$ cat config.mk
export PLATFORM = asap7
export DESIGN_NAME = uc_multiciclo_flat
export DESIGN_NICKNAME = d
export VERILOG_FILES = /design/src/rtl/uc_multiciclo_pkg.sv /design/src/rtl/uc_multiciclo_if.sv /design/src/rtl/uc_multiciclo_decoder.sv /design/src/rtl/uc_multiciclo.sv /design/src/flat_wrapper.sv
export SDC_FILE = /design/constraint.sdc
export NUM_CORES = 1
export LEC_CHECK = 0
export BUFFER_PORTS_ARGS = -buffer_cell BUFx4_ASAP7_75t_R
export CORE_MARGIN = 1.2
export CORE_UTILIZATION = 25
export CORNER = TC
export DETAILED_ROUTE_END_ITERATION = 16
export GPL_ROUTABILITY_DRIVEN = 0
export SLEW_MARGIN = 20
export SYNTH_ARGS = -nofsm -noshare
export SYNTH_HDL_FRONTEND = slang
export SYNTH_SLANG_ARGS = --single-unit
export TNS_END_PERCENT = 30
$ cat constraint.sdc
# times in ps, capacitances in fF
create_clock -name clk -period 340 [get_ports clk]
set_input_delay 51 -clock clk [delete_from_list [all_inputs] [get_ports clk]]
set_output_delay 51 -clock clk [all_outputs]
set_load 5 [all_outputs]
$ cat src/rtl/uc_multiciclo_pkg.sv
// Shared types and constants for the microc multi-cycle control unit:
// state encoding, opcode constants and the decoded control word.
package uc_multiciclo_pkg;

    typedef enum logic [1:0] {
        S_FETCH = 2'd0,
        S_EXEC  = 2'd1,
        S_HALT  = 2'd2
    } state_t;

    localparam logic [5:0] HALT_OPCODE_DEF = 6'b111111;
    localparam logic [1:0] CLS_ALU         = 2'b00;
    localparam logic [5:0] OP_LI           = 6'b010000;
    localparam logic [5:0] OP_J            = 6'b100000;
    localparam logic [5:0] OP_JZ           = 6'b100001;
    localparam logic [5:0] OP_JNZ          = 6'b100010;

    typedef struct packed {
        logic       s_inc;
        logic       s_inm;
        logic       we;
        logic       wez;
        logic [2:0] alu_op;
        logic       legal;
    } ctrl_t;

    // Control word with no side effects: PC advances, nothing is written.
    function automatic ctrl_t ctrl_idle();
        ctrl_t c;
        c       = '0;
        c.s_inc = 1'b1;
        c.legal = 1'b1;
        return c;
    endfunction

endpackage

$ cat src/rtl/uc_multiciclo_if.sv
// Control bus between the microc datapath (master) and the control unit (slave).
interface uc_multiciclo_if #(
    parameter int CNT_W = 16
);
    logic [5:0]       opcode;
    logic             zero;
    logic             run;
    logic             s_inc;
    logic             s_inm;
    logic             we;
    logic             wez;
    logic [2:0]       ALUOp;
    logic             pc_we;
    logic             halted;
    logic             illegal;
    logic [CNT_W-1:0] instr_count;

    modport master (
        output opcode, zero, run,
        input  s_inc, s_inm, we, wez, ALUOp, pc_we, halted, illegal, instr_count
    );

    modport slave (
        input  opcode, zero, run,
        output s_inc, s_inm, we, wez, ALUOp, pc_we, halted, illegal, instr_count
    );
endinterface

$ cat src/rtl/uc_multiciclo_decoder.sv
// Combinational decode of the latched instruction and the zero flag into
// the EXEC-cycle control word; undefined codes decode to a NOP with legal=0.
module uc_decoder
    import uc_multiciclo_pkg::*;
#(
    parameter logic [5:0] HALT_OPCODE = HALT_OPCODE_DEF
) (
    input  logic [5:0] ir,
    input  logic       zero,
    output ctrl_t      ctrl
);

    always_comb begin
        ctrl = ctrl_idle();
        // HALT is checked first so a relocated HALT code always wins over a class match.
        if (ir != HALT_OPCODE) begin
            if (ir[5:4] == CLS_ALU) begin
                ctrl.alu_op = ir[2:0];
                ctrl.s_inm  = ir[3];
                ctrl.we     = 1'b1;
                ctrl.wez    = 1'b1;
            end else begin
                case (ir)
                    OP_LI: begin
                        ctrl.s_inm = 1'b1;
                        ctrl.we    = 1'b1;
                    end
                    OP_J:    ctrl.s_inc = 1'b0;
                    OP_JZ:   ctrl.s_inc = ~zero;
                    OP_JNZ:  ctrl.s_inc = zero;
                    default: ctrl.legal = 1'b0;
                endcase
            end
        end
    end

endmodule

$ cat src/rtl/uc_multiciclo.sv
// Two-cycle (FETCH/EXEC) control unit for the microc datapath with HALT/restart,
// a sticky illegal-opcode flag and a saturating retired-instruction counter.
module uc_multiciclo
    import uc_multiciclo_pkg::*;
#(
    parameter int         CNT_W       = 16,
    parameter logic [5:0] HALT_OPCODE = HALT_OPCODE_DEF
) (
    input logic            clk,
    input logic            reset,
    uc_multiciclo_if.slave bus
);

    state_t           state;
    logic [5:0]       ir;
    logic             illegal_q;
    logic [CNT_W-1:0] cnt;
    ctrl_t            dec;
    logic             in_exec;

    assign in_exec = (state == S_EXEC);

    uc_decoder #(.HALT_OPCODE(HALT_OPCODE)) u_dec (
        .ir   (ir),
        .zero (bus.zero),
        .ctrl (dec)
    );

    always_ff @(posedge clk or negedge reset) begin
        if (!reset) begin
            state     <= S_FETCH;
            ir        <= '0;
            illegal_q <= 1'b0;
            cnt       <= '0;
        end else begin
            case (state)
                S_FETCH: begin
                    ir    <= bus.opcode;
                    state <= S_EXEC;
                end
                S_EXEC: begin
                    if (cnt != {CNT_W{1'b1}}) cnt <= cnt + 1'b1;
                    if (!dec.legal) illegal_q <= 1'b1;
                    state <= (ir == HALT_OPCODE) ? S_HALT : S_FETCH;
                end
                S_HALT: begin
                    if (bus.run) state <= S_FETCH;
                end
                default: state <= S_FETCH;
            endcase
        end
    end

    // Outputs depend only on registered state/ir (plus the datapath's registered
    // zero), so an async reset forces the idle word without waiting for clk.
    always_comb begin
        bus.s_inc = 1'b1;
        bus.s_inm = 1'b0;
        bus.we    = 1'b0;
        bus.wez   = 1'b0;
        bus.ALUOp = 3'b000;
        bus.pc_we = 1'b0;
        if (in_exec) begin
            bus.s_inc = dec.s_inc;
            bus.s_inm = dec.s_inm;
            bus.we    = dec.we;
            bus.wez   = dec.wez;
            bus.ALUOp = dec.alu_op;
            bus.pc_we = (ir != HALT_OPCODE);
        end
    end

    assign bus.halted      = (state == S_HALT);
    assign bus.illegal     = illegal_q | (in_exec & ~dec.legal);
    assign bus.instr_count = cnt;

endmodule
$ cat src/flat_wrapper.sv
// flat-port wrapper written by rule: the top's interface ports become plain ports
module uc_multiciclo_flat import uc_multiciclo_pkg::*;
#(
    parameter int         CNT_W       = 16,
    parameter logic [5:0] HALT_OPCODE = HALT_OPCODE_DEF
)
  (clk, reset, bus_opcode, bus_zero, bus_run, bus_s_inc, bus_s_inm, bus_we, bus_wez, bus_ALUOp, bus_pc_we, bus_halted, bus_illegal, bus_instr_count);
  uc_multiciclo_if #(.CNT_W(CNT_W)) bus_i ();
  input logic clk;
  input logic reset;
  input wire logic [$bits(bus_i.opcode)-1:0] bus_opcode;
  input wire logic [$bits(bus_i.zero)-1:0] bus_zero;
  input wire logic [$bits(bus_i.run)-1:0] bus_run;
  output wire logic [$bits(bus_i.s_inc)-1:0] bus_s_inc;
  output wire logic [$bits(bus_i.s_inm)-1:0] bus_s_inm;
  output wire logic [$bits(bus_i.we)-1:0] bus_we;
  output wire logic [$bits(bus_i.wez)-1:0] bus_wez;
  output wire logic [$bits(bus_i.ALUOp)-1:0] bus_ALUOp;
  output wire logic [$bits(bus_i.pc_we)-1:0] bus_pc_we;
  output wire logic [$bits(bus_i.halted)-1:0] bus_halted;
  output wire logic [$bits(bus_i.illegal)-1:0] bus_illegal;
  output wire logic [$bits(bus_i.instr_count)-1:0] bus_instr_count;
  assign bus_i.opcode = bus_opcode;
  assign bus_i.zero = bus_zero;
  assign bus_i.run = bus_run;
  assign bus_s_inc = bus_i.s_inc;
  assign bus_s_inm = bus_i.s_inm;
  assign bus_we = bus_i.we;
  assign bus_wez = bus_i.wez;
  assign bus_ALUOp = bus_i.ALUOp;
  assign bus_pc_we = bus_i.pc_we;
  assign bus_halted = bus_i.halted;
  assign bus_illegal = bus_i.illegal;
  assign bus_instr_count = bus_i.instr_count;
  uc_multiciclo #(.CNT_W(CNT_W), .HALT_OPCODE(HALT_OPCODE)) u_core (.clk(clk), .reset(reset), .bus(bus_i));
endmodule
==> impl_metrics.json, run 1 <==
{
  "status": "finished, final reports clean",
  "p_leak_nw": 20.1,
  "clockPowerShare_pct": 10.0,
  "vias": 1472,
  "timing.slew.headroom_pct": 76.3,
  "worst_pin_slew_ps": 75.9,
  "nNetsFinal": 220,
  "holdCritPathClass": "in2async",
  "finalSetupTns_ps": 0,
  "ir_drop_v": 0.00298,
  "finalHoldViolCount": 0,
  "wirelength_um": 395,
  "max_stage_delay_ps": 81,
  "yosysUniqueCellTypes": 25,
  "die_w_um": 11.3,
  "rsz0062_at_grt": "no",
  "fin_worst_skew_ps": 5.72,
  "cts_max_path_buffers": 2,
  "clock_sinks": 25,
  "powerDensity_nw_per_um2": 14400,
  "numCtsBuffers": 3,
  "wl_m3_um": 184,
  "total_power_uw": 387,
  "vias_per_cell": 5.39,
  "overflow": 0,
  "final_layout_size_suffix_gt1_share_pct": 34.0,
  "clkTransAtPathRegs_ps": 44,
  "use_m4_pct": 1.09,
  "drc": 0,
  "synth_area_um2": 20.0,
  "die_h_um": 11.3,
  "fin_crit_sh_pct": 96.7,
  "die_area_um2": 129,
  "m4_length_um": 22,
  "startpoint_type": "flip-flop",
  "p_switching_uw": 167,
  "dp_hpwl_um": 313,
  "rows": 32,
  "avgRoutedWirePerCell_um": 1.45,
  "rr_worst_depth": 4,
  "crit_arrival_ps": 278,
  "combPwrFrac_pct": 56.3,
  "m3_usage_pct": 7.78,
  "grt-busiest-layer": "M2",
  "coreArea_um2": 76.5,
  "antenna_cells": 0,
  "worstPathRequired_ps": 289,
  "clk_latency_ps": 52,
  "grt_max_degree": 26,
  "use_m2_pct": 8.41,
  "area_growth_pct": 34.2,
  "path_max_fanout": 5,
  "cap_violations": 0,
  "syn_inst": 145,
  "h-tree-depth": 1,
  "root_buffer": "BUFx2",
  "switching_share_pct": 43.2,
  "drt_iter0_drc": 26,
  "grt_first_pass_wirelength_um": 649,
  "detail-route-antenna-nets": 0,
  "fmax_mhz": 3040,
  "start_util_pct": 26.1,
  "yosysSeqAreaShare_pct": 47.4,
  "critPathKind": "reg2out",
  "slowest_stage": "DFFASRHQNx1",
  "portBuffers": 35,
  "cellInternalPower_uw": 220,
  "yosysWarnings": 1,
  "ys_ff_latch": 25,
  "io_pins": 36,
  "m2_length_um": 160,
  "grt_pass1_vias": 1402,
  "fin_area_um2": 26.8,
  "critPathCaptureType": "output port",
  "post_dp_cell_area_um2": 26.3,
  "track_usage_pct": 3.98,
  "path_cells": "AND4x1, OA21x2, OR4x1, NAND2x1, BUFx4",
  "tritoncts": "built",
  "setup_violations": 0,
  "synth.avg_cell_area_um2": 0.138,
  "p_seq_share_pct": 33.7,
  "slew_violations": 0,
  "firstDrtPassIters": 2,
  "period_minus_slack_ps": 329
}
## cell usage after synthesis
master	count	area, um2
OR4x2	1	0.117
TIEHIx1	1	0.0437
BUFx3	1	0.0875
BUFx6f	1	0.146
OR4x1	8	0.816
AO22x1	1	0.131
OR3x1	8	0.700
DFFASRHQNx1	25	9.48
OR2x2	4	0.350
AO21x1	6	0.525
AND4x1	2	0.204
XNOR2x1	1	0.175
INVx1	26	1.14
OA21x2	12	1.22
NOR2x1	8	0.700
AND3x1	6	0.525
AOI21x1	1	0.117
OR3x2	1	0.102
NOR3x1	2	0.321
AND2x2	3	0.262
NAND2x1	13	1.14
BUFx2	2	0.146
INVx2	1	0.0583
OR5x1	6	0.700
XNOR2x2	5	0.802
## per-stage QoR
step,util [%],instances,hold slack [ps],setup WS (ps)
global route,35.1,273,12.8,0.502
CTS,35.0,272,13.7,2.82
finish,35.1,273,15.5,11.2
global placement,34.4,266,58.1,46.1
detailed placement,34.4,266,58.5,43.2
floorplan,-,169,29.8,54.7
## cells by family after synthesis
| group | Yosys count | share of synthesized area (%) |
|---|---|---|
| AOI/OAI and AO/OA | 20 | 9.99 |
| xor gates and xnor gates | 6 | 4.88 |
| and+or+nand+nor | 62 | 29.7 |
| buffers and inverters | 31 | 7.87 |
| other | 1 | 0.219 |
| DFF | 25 | 47.4 |
## final cells by class
| type | instances | area [um2] |
|---|---|---|
| tap | 64 | 1.87 |
| inverter | 27 | 1.20 |
| clock inverter | 1 | 0.0875 |
| clock buffer | 3 | 0.219 |
| tie | 25 | 1.09 |
| sequential | 25 | 9.48 |
| fill | 410 | 49.7 |
| timing repair buffer | 40 | 3.99 |
| multi-input combinational | 88 | 8.91 |
## critical path, delay by kind of cell, from the launching register on
kind | cells | cell delay [ps]
buffers and inverters | 1 | 31
flip-flops | 1 | 81
AO/OA/AOI/OAI | 1 | 25
AND/OR/NAND/NOR | 3 | 88
## layer usage
metal | vias up | part of all wire (%)
M1 | 581 | -
M4 | 29 | 5.6
M2 | 794 | 41
M5 | 0 | 6.8
M3 | 68 | 47
M6 | 0 | 0
M7 | - | 0
## worst paths after layout
| check | from | to | slack [ps] |
|---|---|---|---|
| setup / recovery | u_core.ir[2] | bus_illegal | 11 |
| hold / removal | reset | u_core.ir[1] | 16 |
| setup reg to reg | u_core.bus.instr_count[6] | u_core.bus.instr_count[13] | 40 |
| hold reg to reg | u_core.illegal_q | u_core.illegal_q | 56 |
| max in group asynchronous | reset | u_core.state[1] | 302 |
| min in group clk | bus_opcode[1] | u_core.ir[1] | 21 |
## repair_timing
item                                   CTS  global route
resized for setup                        0             0
hold buffers                             1             0
setup endpoints to repair                1             1
pin swaps                                0             2
endpoints found under the hold margin    6             0
setup buffers                            1             1
## registers in the layout, summed over array words and instances (netlist names)
name,count
u_core.state,2
u_core.illegal_q,1
u_core.bus.instr_count,16
u_core.ir,6
## power groups by stage
stage / Clock, mW / Sequential [mW] / Combinational (mW)
detailed placement: 0 / 0.136 / 0.214
finish: 0.0386 / 0.130 / 0.218
CTS: 0.0408 / 0.131 / 0.219
global route: 0.0435 / 0.133 / 0.229
floorplan: 0 / 0.133 / 0.156
global placement: 0 / 0.135 / 0.214
## cell usage in the layout, fill, tap and decap left out
cell	netlist	routed
INVx2	1	1
OR2x2	4	4
OR5x1	6	6
DFFASRHQNx1	25	25
XNOR2x2	5	5
INVx1	26	26
TIEHIx1	1	25
OA21x2	12	12
AO22x1	1	1
OR3x1	8	8
AND2x2	3	3
AND4x1	2	2
OR4x2	1	1
BUFx3	1	4
BUFx4	0	35
BUFx2	2	4
NOR2x1	8	8
AO21x1	6	6
XNOR2x1	1	1
AOI21x1	1	1
NAND2x1	13	13
INVx4	0	1
NOR3x1	2	2
AND3x1	6	6
OR3x2	1	1
OR4x1	8	8
(Power assumes the default switching activity.)
==> run 2: changes to the inputs <==
- clock period: 340 -> 350 ps (I/O delays scaled with it)
==> impl_metrics.json, run 2 (synthesis gave the netlist of run 1 again) <==
{
  "status": "finished, final reports clean",
  "die_area_um2": 129,
  "path_cells": "AND4x1, OA21x2, OR4x1, NAND2x1, BUFx4",
  "holdCritPathClass": "in2async",
  "m2_length_um": 157,
  "cts_resized": 0,
  "finalSetupTns_ps": 0,
  "worstPathRequired_ps": 298,
  "avgRoutedWirePerCell_um": 1.45,
  "grt_max_degree": 26,
  "grt_pass1_vias": 1445,
  "die_h_um": 11.3,
  "antenna_cells": 0,
  "nNetsFinal": 218,
  "placed_cells": 267,
  "fin_worst_skew_ps": 5.15,
  "path_max_fanout": 5,
  "setup_violations": 0,
  "grt-busiest-layer": "M2",
  "period_minus_slack_ps": 338,
  "vias": 1457,
  "track_usage_pct": 4.02,
  "startpoint_type": "flip-flop",
  "drt_iter0_drc": 59,
  "place_ws_ps": 52.7,
  "wirelength_um": 394,
  "critPathKind": "reg2out",
  "detail-route-antenna-nets": 0,
  "p_switching_uw": 161,
  "slowest_stage": "DFFASRHQNx1",
  "m4_length_um": 21,
  "coreArea_um2": 76.5,
  "io_pins": 36,
  "clockPowerShare_pct": 12.3,
  "rr_worst_depth": 4,
  "m3_usage_pct": 7.78,
  "critPathCaptureType": "output port",
  "area_growth_pct": 34.0,
  "layout_common_cells": "BUFx4, INVx1, DFFASRHQNx1, TIEHIx1, NAND2x1",
  "h-tree-depth": 1,
  "max_stage_delay_ps": 86,
  "dp_hpwl_um": 318,
  "fillers": 411,
  "fin_area_um2": 26.8,
  "cellInternalPower_uw": 221,
  "vias_per_cell": 5.38,
  "fin_crit_sh_pct": 96.6,
  "numCtsBuffers": 3,
  "tritoncts": "built",
  "post_dp_cell_area_um2": 26.4,
  "worst_pin_slew_ps": 63.9,
  "rows": 32,
  "clk_latency_ps": 51,
  "rsz0062_at_grt": "no",
  "portBuffers": 35,
  "slew_violations": 0,
  "use_m2_pct": 8.50,
  "post-cts-setup-buffers": 0,
  "overflow": 0,
  "drc": 0,
  "start_util_pct": 26.1,
  "ir_drop_v": 0.00259,
  "grt_first_pass_wirelength_um": 656,
  "combPwrFrac_pct": 54.0,
  "root_buffer": "BUFx2",
  "total_power_uw": 381,
  "wl_m3_um": 189,
  "powerDensity_nw_per_um2": 14200,
  "clkTransAtPathRegs_ps": 43,
  "cts_max_path_buffers": 2,
  "fmax_mhz": 2960,
  "switching_share_pct": 42.1,
  "crit_arrival_ps": 286,
  "p_leak_nw": 20.3,
  "final_common_cell": "BUFx4",
  "final_layout_size_suffix_gt1_share_pct": 33.3,
  "die_w_um": 11.3,
  "hold_buffers": 0,
  "finalHoldViolCount": 0,
  "use_m4_pct": 1.12,
  "fin_ws_ps": 11.8,
  "final_cells": 271,
  "firstDrtPassIters": 2,
  "clock_sinks": 25,
  "p_seq_share_pct": 33.7,
  "largest_reg_flops": 16,
  "cap_violations": 0,
  "timing.slew.headroom_pct": 80.0
}
-- run 2: critical path: cells and delay by family (launching register included) --
| kind | cells | cell delay (ps) |
|---|---|---|
| AND/OR/NAND/NOR | 3 | 91 |
| flip-flops | 1 | 86 |
| buffers and inverters | 1 | 31 |
| AO/OA/AOI/OAI | 1 | 26 |
-- run 2: cell type report --
cell class / instances / area (um2) / area share, %
tap: 64 / 1.87 / 6.96
inverter: 27 / 1.20 / 4.46
clock buffer: 4 / 0.423 / 1.58
sequential: 25 / 9.48 / 35.4
timing repair buffer: 38 / 3.83 / 14.3
multi-input combinational: 88 / 8.91 / 33.2
tie: 25 / 1.09 / 4.08
-- run 2: final timing paths --
check                                           from                    endpoint  slack, ps
max                                     u_core.ir[1]                 bus_illegal         12
max in group asynchronous                      reset             u_core.state[1]        324
max reg2reg                u_core.bus.instr_count[6]  u_core.bus.instr_count[13]         50
min in group clk                       bus_opcode[1]                u_core.ir[1]         23
min reg2reg                         u_core.illegal_q            u_core.illegal_q         56
min                                            reset                u_core.ir[1]          1
-- run 2: layer usage --
metal	vias to the layer above	part of all wire (%)
M7	-	0
M6	0	0
M5	0	6.3
M4	29	5.3
M3	58	48
M2	792	40
M1	578	-
-- run 2: power by group through the flow --
stage	clock network (mW)	registers [mW]	logic, mW
floorplan	0	0.129	0.151
global placement	0	0.131	0.208
detailed placement	0	0.132	0.208
CTS	0.0482	0.129	0.209
global route	0.0507	0.131	0.216
finish	0.0468	0.129	0.206
-- run 2: stage by stage --
step	utilization (%)	hold WS [ps]
floorplan	-	31.3
global placement	34.5	58.1
detailed placement	34.5	58.8
CTS	35.0	2.30
global route	35.0	0.243
finish	35.0	1.41
